<file path="src/rtl/swap_sched.sv">
// Swap-request scheduler: buffers address pairs in a FIFO and issues them one at a time to the swap stage.
// Optional host write gating while a swap is in flight is enabled by defining SWAP_SCHED_WRITE_GATE_EN.
module swap_sched #(
  parameter int ADDR_WIDTH  = 7,
  parameter int DEPTH       = 4,
  parameter int SWAP_CYCLES = 3
) (
  input  logic                    clk,
  input  logic                    reset,
  input  logic                    req_valid,
  output logic                    req_ready,
  input  logic [ADDR_WIDTH-1:0]   req_addr_A,
  input  logic [ADDR_WIDTH-1:0]   req_addr_B,
  output logic                    swap,
  output logic [ADDR_WIDTH-1:0]   address_A,
  output logic [ADDR_WIDTH-1:0]   address_B,
  output logic                    busy,
  output logic                    done,
  output logic [$clog2(DEPTH):0]  count,
  input  logic                    host_we,
  output logic                    we,
  output logic                    host_stall
);

  localparam int PW = $clog2(DEPTH);
  localparam int CW = (SWAP_CYCLES > 1) ? $clog2(SWAP_CYCLES) : 1;

  localparam logic [1:0] S_IDLE  = 2'd0;
  localparam logic [1:0] S_ISSUE = 2'd1;
  localparam logic [1:0] S_HOLD  = 2'd2;
  localparam logic [1:0] S_DONE  = 2'd3;

  logic [1:0]            state;
  logic [1:0]            state_nxt;
  logic [CW-1:0]         hold_cnt;
  logic [ADDR_WIDTH-1:0] mem_a [DEPTH];
  logic [ADDR_WIDTH-1:0] mem_b [DEPTH];
  logic [PW-1:0]         wr_ptr;
  logic [PW-1:0]         rd_ptr;
  logic [ADDR_WIDTH-1:0] head_a;
  logic [ADDR_WIDTH-1:0] head_b;
  logic                  push;
  logic                  pop;

  // Readiness depends on occupancy alone, so a full FIFO never accepts even when popping.
  assign req_ready = (count < (PW+1)'(DEPTH));
  assign push      = req_valid & req_ready;
  assign pop       = (state == S_IDLE) && (count != '0);
  assign head_a    = mem_a[rd_ptr];
  assign head_b    = mem_b[rd_ptr];

  // NOTE: FIFO storage has no reset; entries are only read after being written, and count gates reads.
  always_ff @(posedge clk) begin
    if (push) begin
      mem_a[wr_ptr] <= req_addr_A;
      mem_b[wr_ptr] <= req_addr_B;
    end
  end

  always_ff @(posedge clk or posedge reset) begin
    if (reset) begin
      wr_ptr <= '0;
      rd_ptr <= '0;
      count  <= '0;
    end else begin
      if (push) wr_ptr <= wr_ptr + 1'b1;
      if (pop)  rd_ptr <= rd_ptr + 1'b1;
      case ({push, pop})
        2'b10:   count <= count + 1'b1;
        2'b01:   count <= count - 1'b1;
        default: count <= count;
      endcase
    end
  end

  // NOTE: every variable written here gets a default first, so no latch can be inferred.
  always_comb begin
    state_nxt = state;
    case (state)
      S_IDLE:  if (pop) state_nxt = (head_a != head_b) ? S_ISSUE : S_DONE;
      S_ISSUE: state_nxt = S_HOLD;
      S_HOLD:  if (hold_cnt == '0) state_nxt = S_DONE;
      S_DONE:  state_nxt = S_IDLE;
      default: state_nxt = S_IDLE;
    endcase
  end

  // Strobes are registered from the next state so they line up exactly with the state they describe.
  always_ff @(posedge clk or posedge reset) begin
    if (reset) begin
      state     <= S_IDLE;
      hold_cnt  <= '0;
      swap      <= 1'b0;
      done      <= 1'b0;
      busy      <= 1'b0;
      address_A <= '0;
      address_B <= '0;
    end else begin
      state <= state_nxt;
      swap  <= (state_nxt == S_ISSUE);
      done  <= (state_nxt == S_DONE);
      busy  <= (state_nxt != S_IDLE);
      if (state == S_ISSUE) begin
        hold_cnt <= CW'(SWAP_CYCLES - 1);
      end else if ((state == S_HOLD) && (hold_cnt != '0)) begin
        hold_cnt <= hold_cnt - 1'b1;
      end
      if (pop) begin
        address_A <= head_a;
        address_B <= head_b;
      end
    end
  end

`ifdef SWAP_SCHED_WRITE_GATE_EN
  assign we         = host_we & ~busy;
  assign host_stall = host_we & busy;
`else
  assign we         = host_we;
  assign host_stall = 1'b0;
`endif

endmodule

</file>
<file path="config.mk">
export PLATFORM = ihp-sg13g2
export DESIGN_NAME = swap_sched
export DESIGN_NICKNAME = d
export VERILOG_FILES = /design/src/rtl/swap_sched.sv
export SDC_FILE = /design/constraint.sdc
export NUM_CORES = 1
export LEC_CHECK = 0
export ABC_CLOCK_PERIOD_IN_PS = 2280
export BUFFER_PORTS_ARGS = -buffer_cell sg13g2_buf_4
export CORE_UTILIZATION = 30
export CTS_CLUSTER_DIAMETER = 80
export CTS_CLUSTER_SIZE = 5
export DETAILED_ROUTE_END_ITERATION = 8
export PLACE_DENSITY = 0.45
export SYNTH_ARGS = -nofsm -noshare
export SYNTH_HDL_FRONTEND = slang
export SYNTH_SLANG_ARGS = --single-unit
</file>
<file path="constraint.sdc">
create_clock -name clk -period 2.28 [get_ports clk]
set_clock_uncertainty 0.2 [all_clocks]
set_input_delay 0.228 -clock clk [delete_from_list [all_inputs] [get_ports clk]]
set_output_delay 0.228 -clock clk [all_outputs]
set_load 0.02 [all_outputs]
</file>
Yosys cells after proc, flatten, opt, wreduce, memory -nomap -nowiden --
Memories as Yosys holds them, arrays and structs flattened. Index checks and enable logic that the tools add are counted.
Operators by class: equality and inequality tests 8, muxes and demuxes 9, $add $sub $neg 5, bitwise operators 1, order comparisons 1, reductions and logical operators 9
Operators with widths (number):
- 2-bit 2-to-1 mux | 5
- 2-bit equality test (second input constant) | 4
- 2-bit case mux with 4 select lines | 1
- 2-bit nonzero test | 4
- 7-bit != test | 1
- 2-bit by 1-bit equality test with 1-bit output (second input constant) | 3
- 3-bit case mux with 2 select lines | 1
- 2-bit by 1-bit adder with 2-bit output (second input constant) | 2
- 2-bit logical NOT | 2
- 3-bit by 1-bit adder with 3-bit output (second input constant) | 1
- 3-bit less-than comparator (second input constant) | 1
- 3-bit nonzero test | 1
- 3-bit by 1-bit subtractor with 3-bit output (second input constant) | 1
- 1-bit logical AND | 2
- 1-bit 2-to-1 mux | 2
- 2-bit by 1-bit subtractor with 2-bit output (second input constant) | 1
- 1-bit AND | 1
Word-level totals: RAM bits 56, bits of input ports 18, register bits 28, memories kept 2, word-level logic and storage cells 45, output and inout port bits 23
Memories:
- mem_a | depth 4, width 7, rd ports 1, clocked after Yosys merged registers in 0, wr ports 1, RTL line 36 | logic [ADDR_WIDTH-1:0] mem_a [DEPTH];
- mem_b | depth 4, width 7, rd ports 1, clocked after Yosys merged registers in 0, wr ports 1, RTL line 37 | logic [ADDR_WIDTH-1:0] mem_b [DEPTH];

Depth between registers and ports, before layout --
Gate-level depths: netlist of run 1. An unclocked memory read counts as a cell.
depth after elaboration 6, depth in mapped cells 6, mapped depth without buffers 4

Worst setup path after synthesis of run 1 --
No wires, ideal clock.
kind reg-to-reg, start point register rd_ptr[0], end point register done, setup slack 0.999 ns, cell stages (with the launch flop) 7, data arrival time 0.950 ns, period minus slack after synthesis 1.281 ns, setup time 0.131 ns, data required time 1.949 ns, path buffers 2, path through dfrbpq_1 > buf_16 > buf_16 > mux4_1 > xnor2_1 > nand4_1 > o21ai_1
On the way: cells in the longest elaborated chain, start to end 6, elaborated cells on any way between the ends 7, those cells by class eq/ne: 2; mux: 3; memory: 2
RTL lines:
- from (decl) | RTL line 39 | logic [PW-1:0] rd_ptr;
- from (signal assigned) | RTL line 67 | if (pop) rd_ptr <= rd_ptr + 1'b1;
- memory 4 x 7 bit (on tied branches)
- 7-bit != test (*) | RTL line 80 | S_IDLE: if (pop) state_nxt = (head_a != head_b) ? S_ISSUE : S_DONE;
- 2-bit 2-to-1 mux (*) (2 in a row) | RTL line 80
- 2-bit case mux with 4 select lines (*) | RTL line 79 | case (state)
- 2-bit equality test (*) | RTL line 101 | done <= (state_nxt == S_DONE);
- to (signal assigned) | RTL line 101
- to (decl) | RTL line 18 | output logic done,
Mark *: on every way between the ends. The rest lies on a longest branch, timed or not. A chain may end at the register's enable or synchronous reset.

Worst setup path in the final report of run 1 --
start point register rd_ptr[0], end point register state[1]
On the way: cells in the longest elaborated chain, start to end 5, elaborated cells on any way between the ends 6, those cells by class eq/ne: 1; mux: 3; memory: 2
RTL lines:
- memory 4 x 7 bit (on tied branches)
- 7-bit != test (*) | RTL line 80
- 2-bit 2-to-1 mux (*) (2 in a row) | RTL line 80
- 2-bit case mux with 4 select lines (*) | RTL line 79
- named net state_nxt[1] | RTL line 34 | logic [1:0] state_nxt;
- to (signal assigned) | RTL line 99 | state <= state_nxt;
- to (decl) | RTL line 33 | logic [1:0] state;
The timed path passes the listed nets; every way through them passes the cells marked *.

==> results of run 1 <==
registers in the layout, summed over array words and instances, names as in the netlist:
signal,cells
swap,1
mem_b,28
address_A,7
done,1
address_B,7
state,2
mem_a,28
busy,1
rd_ptr,2
wr_ptr,2
hold_cnt,2
count,3
area by class of cell:
class	instances	area [um2]
tie cells	57	414
fillers	1318	13400
clock buffers	17	749
inverters	6	32.7
multi-input cells	133	2360
clock inverters	12	65.3
repair buffers	69	922
flip-flops and latches	84	4120
worst register-to-register path, stage delays in order, from the launching register on:
cell,delay [ns]
dfrbpq_1,0.36
buf_8,0.18
buf_1,0.14
mux4_1,0.27
xnor2_1,0.14
nand4_1,0.17
o21ai_1,0.12
placed cells by master (no fill, tap or decap), drive strengths merged:
cell type / instances
nand3: 3
tielo: 1
buf: 72
xnor2: 14
and2: 1
inv: 18
mux2: 70
or2: 2
nand4: 2
dfrbpq: 84
nand2: 6
nor2: 5
nor3: 3
nor2b: 1
a22oi: 2
xor2: 1
and4: 2
mux4: 14
a21oi: 1
tiehi: 56
o21ai: 5
and3: 1
dlygate4sd3: 14
kinds of logic after synthesis:
family,count (synthesis),share of synthesized area
XOR/XNOR,15,0.0321
flip-flops,84,0.607
multiplexers,84,0.266
AND/OR/NAND/NOR,26,0.0383
other,2,0.00214
buffers and inverters,18,0.0426
AO/OA/AOI/OAI,8,0.0112
layer usage:
layer / track usage / up-vias / wire length (um) / part of all wire
Metal3: 0.0812 / 3 / 5200 / 0.45
Metal4: 0 / 0 / 8 / 0.00070
Metal2: 0.117 / 915 / 6300 / 0.55
Metal1: - / 1155 / - / -
Metal5: 0 / - / 0 / 0
timing repair:
action	CTS	global route
hold buffers	14	0
resized for setup	0	0
hold endpoints to repair	56	0
power groups by stage:
stage	sequential (mW)	combinational, mW	clock, mW
floorplan	3.27	1.29	0
global placement	3.34	1.70	0
detailed placement	3.33	1.72	0
CTS	3.32	1.74	1.57
global route	3.38	1.87	1.63
finish	3.30	1.71	1.54
how the worst max path moves through the flow:
| stage | startpoint | end | slack (ns) | cells past startpoint |
|---|---|---|---|---|
| global placement | rd_ptr[0]$_DFFE_PP0P_ | state[1]$_DFF_PP0_ | 0.56 | 6 |
| global route | rd_ptr[0]$_DFFE_PP0P_ | state[1]$_DFF_PP0_ | 0.44 | 6 |
| finish | rd_ptr[0]$_DFFE_PP0P_ | state[1]$_DFF_PP0_ | 0.58 | 6 |
| floorplan | rd_ptr[0]$_DFFE_PP0P_ | done$_DFF_PP0_ | 1.0 | 6 |
| CTS | rd_ptr[0]$_DFFE_PP0P_ | done$_DFF_PP0_ | 0.56 | 6 |
| detailed placement | rd_ptr[0]$_DFFE_PP0P_ | done$_DFF_PP0_ | 0.57 | 6 |
per-stage QoR:
stage                     area (um2)  utilization
after floorplan                 7180            -
after global placement          7610        0.345
after detailed placement        7610        0.345
after CTS                       8660        0.392
after global routing            8660        0.392
final                           8660        0.392
==> run summary, run 1 <==
largest fanout on the critical path = 8
Well Taps = 0
Yosys top cell area share = 0.607
clock tree buffer depth = 2
PwrDens = 757 nW/um2
worst hold path type = in2reg
Layout area overhead = 27.7%
H-tree Lvls = 4
Via Count = 2073
Final WS setup = 0.575 ns
Syn Area/Cell = 28.6 um2
clock-pin slew on the worst setup and hold paths = 0.03 ns
DR WL/cell = 30.4 um
area leader, netlist = dfrbpq_1
Synth cell types = 29
first-pass GRT wire length = 17600 um
worst skew pair latency = 0.29 ns
register area share after synthesis = 0.607
worst setup path class = reg2reg
NumNets Final = 386
Post-Synthesis Cells = 237
number of synthesized register bits = 84
synth top area cells = dfrbpq_1 (61%), mux2_1 (18%), mux4_1 (7.9%)
CTS root buf = buf_8
minimum clock period = 1.70 ns
Worst path max stage delay = 0.36 ns
Post-CTS Setup Inserts = 0
antenna-violating nets left = 0
status = complete, but fails checks
hold_sp = req_valid
part of the power in registers = 0.504
Reg2Reg Launch Point = rd_ptr[0]$_DFFE_PP0P_
I/O Pins = 41
Placed Instances = 335
TritonCTS buffer count = 17
final hold vios = 0
WHS Path Cells = 4
period utilisation layout = 0.748
clock sink total = 84
Worst Setup Start Kind = flop
leakage = 905 nW
GPL Wtd Cong = 0.456
Die ar. = 34300 um2
standard-cell row count = 39
Cell Int Power = 5.08 mW
yosys warns = 1
most frequent cell after synthesis = dfrbpq_1
DR pass1 iterations = 4
Max Slew Vio Count = 0
Worst R2R Setup Slack = 0.58 ns
combinational power share = 0.261
Peak VDD IR = 4810 uV
largest net degree at the start of global routing = 17
failing checks = fanout limit
setup violators final = 0
Horiz. Die Dim = 185 um
Least-Margin Pin Slew = 0.325 ns
max cap viols = 0
crit path DAT = 1.66 ns
Synth Flop Type = dfrbpq_1
GRT Total Usage = 0.0487
# diodes = 0
top post-synthesis cells by count = dfrbpq_1 (84), mux2_1 (69), mux4_1 (14), xnor2_1 (14)
synthesized area = 6780 um2
Switching Fraction = 0.225
Die Y = 185 um
HPWL after detailed placement = 8560 um
RSZ-0062 raised after global routing = false
core area = 22100 um2
cells on worst reg2reg path = 6
dpl ws = 0.573 ns
initial DRC count = 72
number of buffer cells added on primary ports = 37
hold_ws = 0.0288 ns
WL final = 11500 um
grt ovf = 0
Hold Path End = count[2]$_DFFE_PP0P_
Starting Density = 0.307
CP max stage cell = dfrbpq_1
TritonCTS clock tree = built
CP endpoint kind = flop
vias in the first global route = 2327
clock group share of total power = 0.235
total power = 6.56 mW
Rel. slew slack = 0.870
worst path bufs/invs = 2
delay-heaviest family, CP = flip-flops
WP data required = 2.24 ns
DRC viols = 0
Peak Freq = 587 MHz
sw power = 1.47 mW
max-fanout violation count = 1
post-route insts no fill = 378
crit path cell chain = buf_8 > buf_1 > mux4_1 > xnor2_1 > nand4_1 > o21ai_1
initial antenna violation count = 0
drt via density = 5.48
layout cell share with drive strength beyond 1 = 0.167
post-route setup TNS = 0 ns
r2r endpoint = state[1]$_DFF_PP0_
No activity file was read; power rests on OpenSTA's default activity.
==> run 2, diff against run 1 <==
- ABC_AREA: not set -> 1
- ABC_CLOCK_PERIOD_IN_PS: 2280 -> 1550
- PLACE_DENSITY: 0.45 -> 0.46
- clock period: 2.28 -> 1.55 ns (I/O delays scaled with it)
==> run 2 against run 1 <==
Against the previous run:
- count of clock-buffer cells in the layout unchanged
- critical path type unchanged
- non-clock buffer count increased by 33
- sequential power up 43%
- sequential share of layout area down 4.0 points
- synthesized cell count increased by 100%
- critical path depth increased by 5
- global-route usage grew 0.44 points
- via count rose by 59%
- the flow still finishes with violations (fanout limit)
- cell area rose by 9.3%
- highest routed layer unchanged
==> run summary, run 2 <==
Die Y = 192 um
WP data required = 1.52 ns
synth top area cells = dfrbpq_1 (56%), nand2_1 (16%), o21ai_1 (7.6%)
dpl ws = 0.0327 ns
Horiz. Die Dim = 192 um
drt via density = 5.15
Die ar. = 36700 um2
Placed Instances = 594
worst path bufs/invs = 2
GRT Total Usage = 0.0531
number of buffer cells added on primary ports = 37
clock-pin slew on the worst setup and hold paths = 0.03 ns
Peak Freq = 701 MHz
crit path DAT = 1.39 ns
PwrDens = 1060 nW/um2
standard-cell row count = 41
Peak VDD IR = 11300 uV
Synth Flop Type = dfrbpq_1
delay-heaviest family, CP = simple AND/OR/NAND/NOR gates
layout cell share with drive strength beyond 1 = 0.116
GPL Wtd Cong = 0.463
Max Slew Vio Count = 0
largest net degree at the start of global routing = 17
Post-Synthesis Cells = 480
largest fanout on the critical path = 8
initial antenna violation count = 0
top flop regs = mem_a: 28 flops, mem_b: 28 flops
period utilisation layout = 0.921
leakage = 972 nW
Starting Density = 0.304
initial DRC count = 94
WL final = 13700 um
I/O Pins = 41
first-pass GRT wire length = 21800 um
area leader, netlist = dfrbpq_1
minimum clock period = 1.43 ns
Least-Margin Pin Slew = 0.242 ns
Filler Cell Count = 1561
max cap viols = 0
HPWL after detailed placement = 10700 um
failing checks = fanout limit
Yosys top cell area share = 0.559
crit path cell chain = inv_4 > buf_1 > nand2_1 > nor2b_1 > nor2_1 > nor2_1 > nor2_1 > nand2_1 > nor2_2 > nand2_2 > a21oi_1
DR pass1 iterations = 4
TritonCTS clock tree = built
post-route insts no fill = 639
clock tree buffer depth = 2
most frequent cell after synthesis = nand2_1
worst skew pair latency = 0.29 ns
top post-synthesis cells by count = nand2_1 (161), dfrbpq_1 (84), o21ai_1 (62)
most common cell after layout, fill and taps aside = nand2_1
final core utilization = 0.391
status = complete, but fails checks
Syn Area/Cell = 15.3 um2
Worst Setup Start Kind = flop
Worst path max stage delay = 0.22 ns
Most common cell on crit path = nor2_1
yosys warns = 1
number of synthesized register bits = 84
core area = 24200 um2
Final WS setup = 0.123 ns
TritonCTS buffer count = 17
Via Count = 3290
# diodes = 0
CP endpoint kind = flop
setup violators final = 0
register area share after synthesis = 0.559
hold_ws = 0.0858 ns
CP max stage cell = dfrbpq_2
commonest cells after routing, fill and taps aside = nand2_1 (161), dfrbpq_1 (83), o21ai_1 (62)
clock sink total = 84
DR WL/cell = 21.5 um
Synth cell types = 22
antenna-violating nets left = 0
vias in the first global route = 3499
grt ovf = 0
post-route setup TNS = 0 ns
max-fanout violation count = 1
Post-CTS Setup Inserts = 0
worst setup path class = reg2reg
final hold vios = 0
DRC viols = 0
synthesized area = 7360 um2
CTS root buf = buf_8
NumNets Final = 647
Rel. slew slack = 0.903
Layout area overhead = 28.6%
H-tree Lvls = 4
Well Taps = 0
worst hold path type = reg2reg
[run 2: cell types whose count changed after synthesis, sizes merged, moves of 17 or more]
cell   before  now
nand2       6  163
o21ai       5   62
nor2        5   37
mux2       70    2
nand3       3   28
inv         6   30
nor2b       1   18
[run 2: per-stage QoR]
stage          instance area (um2)  power (mW)
2_1_floorplan                 7760        6.76
3_3_place_gp                  8380        7.75
3_5_place_dp                  8380        7.77
4_1_cts                       9450        10.1
5_1_grt                       9460        10.7
6_report                      9460        10.0
[run 2: cells by family (layout without fill, tap and decap cells)]
| logic type | Yosys count | after routing | share of synthesized area |
|---|---|---|---|
| mux | 2 | 2 | 0.00493 |
| compound gates | 79 | 79 | 0.0974 |
| xor+xnor | 6 | 6 | 0.0118 |
| buf+inv | 57 | 161 | 0.0636 |
| simple gates | 250 | 250 | 0.261 |
| other cells | 2 | 57 | 0.00197 |
| flops | 84 | 84 | 0.559 |
[run 2: power by group]
part	internal, mW	switching, mW	total, mW
clock	1.57	0.715	2.28
sequential	4.35	0.386	4.73
combinational	1.26	1.72	2.98
[run 2: timing repair]
| item | in CTS | in global routing |
|---|---|---|
| hold buffers | 16 | 0 |
| setup endpoints to repair | 0 | 4 |
| gates resized for setup | 0 | 2 |
| hold endpoints to repair | 61 | 0 |
[run 2: worst min-delay path: stages, from the launching register on]
cell      delay, ns
dfrbpq_1       0.17
a21oi_1        0.04
nor2_1         0.03
[run 2: per-layer routing]
metal / share of wire / GRT usage / routed length (um) / vias up
Metal4: 0.013 / 0 / 172 / 0
Metal3: 0.50 / 0.0958 / 6810 / 29
Metal5: 0 / 0 / 0 / -
Metal1: - / - / - / 1840
Metal2: 0.49 / 0.118 / 6760 / 1421
[run 2: path summary, 6_finish.rpt]
check | start | endpoint | slack [ns] | depth (start not counted)
worst max-delay path | rd_ptr[0]$_DFFE_PP0P_ | done$_DFF_PP0_ | 0.12 | 11
worst min-delay path | hold_cnt[1]$_DFFE_PP0P_ | hold_cnt[1]$_DFFE_PP0P_ | 0.09 | 2
worst max register to register | rd_ptr[0]$_DFFE_PP0P_ | done$_DFF_PP0_ | 0.12 | 11
worst min register to register | hold_cnt[1]$_DFFE_PP0P_ | hold_cnt[1]$_DFFE_PP0P_ | 0.09 | 2
max in group asynchronous | reset | address_B[3]$_DFFE_PP0P_ | 0.48 | 4
min in group asynchronous | reset | address_A[6]$_DFFE_PP0P_ | 0.36 | 3
[run 2: area by class of cell]
| class | instances | area (um2) | share of cell area |
|---|---|---|---|
| Clock buffer | 17 | 749 | 0.0792 |
| Clock inverter | 12 | 65.3 | 0.00691 |
| Inverter | 30 | 174 | 0.0184 |
| Multi-Input combinational cell | 337 | 2760 | 0.292 |
| Sequential cell | 84 | 4120 | 0.435 |
| Tie cell | 57 | 414 | 0.0437 |
| Timing Repair Buffer | 102 | 1180 | 0.125 |
==> run 3, diff against run 2 <==
- ABC_AREA: 1 -> not set
- ABC_CLOCK_PERIOD_IN_PS: 1550 -> 1300
- PLACE_DENSITY: 0.46 -> 0.47
- clock period: 1.55 -> 1.3 ns (I/O delays scaled with it)
==> run 3 against run 2 <==
Against the previous run:
- the run ends with fanout limit, setup timing unresolved
- largest cell class unchanged
- sequential share of layout area is 2.1 points higher
- die area is 6.5% lower
- largest power group unchanged
- non-clock buffer count is 1 lower
- power is 19% higher
- via count is 33% lower
- critical path depth is 6 lower
==> run summary, run 3 (synthesis gave the netlist of run 1 again) <==
largest net degree at the start of global routing = 17
GPL Wtd Cong = 0.451
Final WS setup = -0.0129 ns
Die Y = 185 um
final hold vios = 0
status = complete, but fails checks
HPWL after detailed placement = 8790 um
DRC viols = 0
dpl ws = -0.127 ns
Least-Margin Pin Slew = 0.249 ns
commonest cells after routing, fill and taps aside = dfrbpq_1 (83), mux2_1 (69), tiehi (56)
leakage = 883 nW
NumNets Final = 418
number of buffer cells added on primary ports = 37
Via Count = 2215
max-fanout violation count = 1
grt ovf = 0
Die ar. = 34300 um2
CTS root buf = buf_8
DR WL/cell = 27.7 um
WL Metal2 = 5730 um
Horiz. Die Dim = 185 um
Finished Cell Area = 9010 um2
first-pass GRT wire length = 17600 um
failing checks = fanout limit, setup timing
Filler Cell Count = 1318
GRT Total Usage = 0.0484
Reg area = 4120 um2
Worst Setup Start Kind = flop
CP endpoint kind = flop
# diodes = 0
layout cell share with drive strength beyond 1 = 0.195
max cap viols = 0
initial DRC count = 73
core area = 22100 um2
Peak VDD IR = 8610 uV
Well Taps = 0
largest fanout on the critical path = 7
Peak Freq = 762 MHz
Layout area overhead = 33.0%
Max Slew Vio Count = 0
post-route insts no fill = 410
most common cell after layout, fill and taps aside = dfrbpq_1
worst hold path type = in2reg
initial antenna violation count = 0
TritonCTS clock tree = built
TritonCTS buffer count = 17
Metal3 WL = 5570 um
vias in the first global route = 2541
H-tree Lvls = 4
WL final = 11400 um
worst setup path class = reg2reg
PwrDens = 1320 nW/um2
WP data required = 1.26 ns
setup violators final = 2
period utilisation layout = 1.01
worst skew pair latency = 0.30 ns
clock-pin slew on the worst setup and hold paths = 0.03 ns
RSZ-0062 raised after global routing = true
Rel. slew slack = 0.901
clock sink total = 84
I/O Pins = 41
Metal4 WL post-DR = 79 um
minimum clock period = 1.31 ns
Starting Density = 0.307
multi-input logic area = 2360 um2
clock tree buffer depth = 2
drt via density = 5.40
standard-cell row count = 39
DR pass1 iterations = 4
antenna-violating nets left = 0
Placed Instances = 362
top flop regs = mem_a: 28 flops, mem_b: 28 flops
area post-placement = 7890 um2
total power = 11.9 mW
crit path DAT = 1.28 ns
-- run 3: cell count changes in the layout (fill, tap and decap cells not counted), moves of 8 or more --
cell / delta
inv_1: -20
nor2b_1: -18
nor2_1: -32
xnor2_1: +9
nand2_1: -155
buf_1: -8
mux2_1: +67
a21oi_1: -16
nand3_1: -25
o21ai_1: -57
mux4_1: +14
-- run 3: path summary, 6_finish.rpt --
kind                                                 end  slack, ns  cells after the start             startpoint
worst max-delay path                      done$_DFF_PP0_      -0.01                      5  rd_ptr[0]$_DFFE_PP0P_
worst min-delay path               wr_ptr[0]$_DFFE_PP0P_       0.02                      4              req_valid
worst max register to register            done$_DFF_PP0_      -0.01                      5  rd_ptr[0]$_DFFE_PP0P_
worst min register to register     mem_b[2][3]$_DFFE_PP_       0.12                      1  mem_b[2][3]$_DFFE_PP_
max in group asynchronous       address_B[5]$_DFFE_PP0P_       0.62                      3                  reset
min in group asynchronous          rd_ptr[1]$_DFFE_PP0P_       0.05                      2                  reset
-- run 3: critical path: stages, from the launching register on --
cell and delay [ns]:
dfrbpq_2 0.21, buf_8 0.11, mux4_1 0.27, xnor2_1 0.12, nand4_1 0.17, o21ai_1 0.11
-- run 3: where the power goes --
group,internal (mW),total (mW),switching [mW]
Sequential,5.24,5.73,0.484
Combinational,2.12,3.44,1.32
Clock,1.87,2.70,0.829
Total,9.23,11.9,2.63
-- run 3: what timing repair did --
action | CTS | global route
pin swaps | 4 | 2
hold buffers | 15 | 0
endpoints found under the setup margin | 3 | 17
resized for setup | 3 | 5
cloned | 0 | 0
hold endpoints to repair | 57 | 0
setup buffers | 0 | 4
-- run 3: metrics by stage --
step,hold slack [ns],util,setup TNS (ns)
after floorplan,0.0591,-,0
final,0.0213,0.408,-0.0233
after detailed placement,0.0601,0.357,-0.376
after global placement,0.0601,0.357,-0.366
after CTS,0.0189,0.406,-0.0880
after global routing,0.0466,0.408,-0.252
-- run 3: area by class of cell --
cell class | count | share of cell area
flip-flops and latches | 84 | 0.457
repair buffers | 101 | 0.142
inverters | 6 | 0.00362
clock buffers | 17 | 0.0831
tie cells | 57 | 0.0459
multi-input cells | 133 | 0.262
clock inverters | 12 | 0.00725
-- run 3: per-layer routing --
layer	GRT usage	share of wire
Metal2	0.109	0.50
Metal4	0	0.0069
Metal3	0.0860	0.49
Metal5	0	0
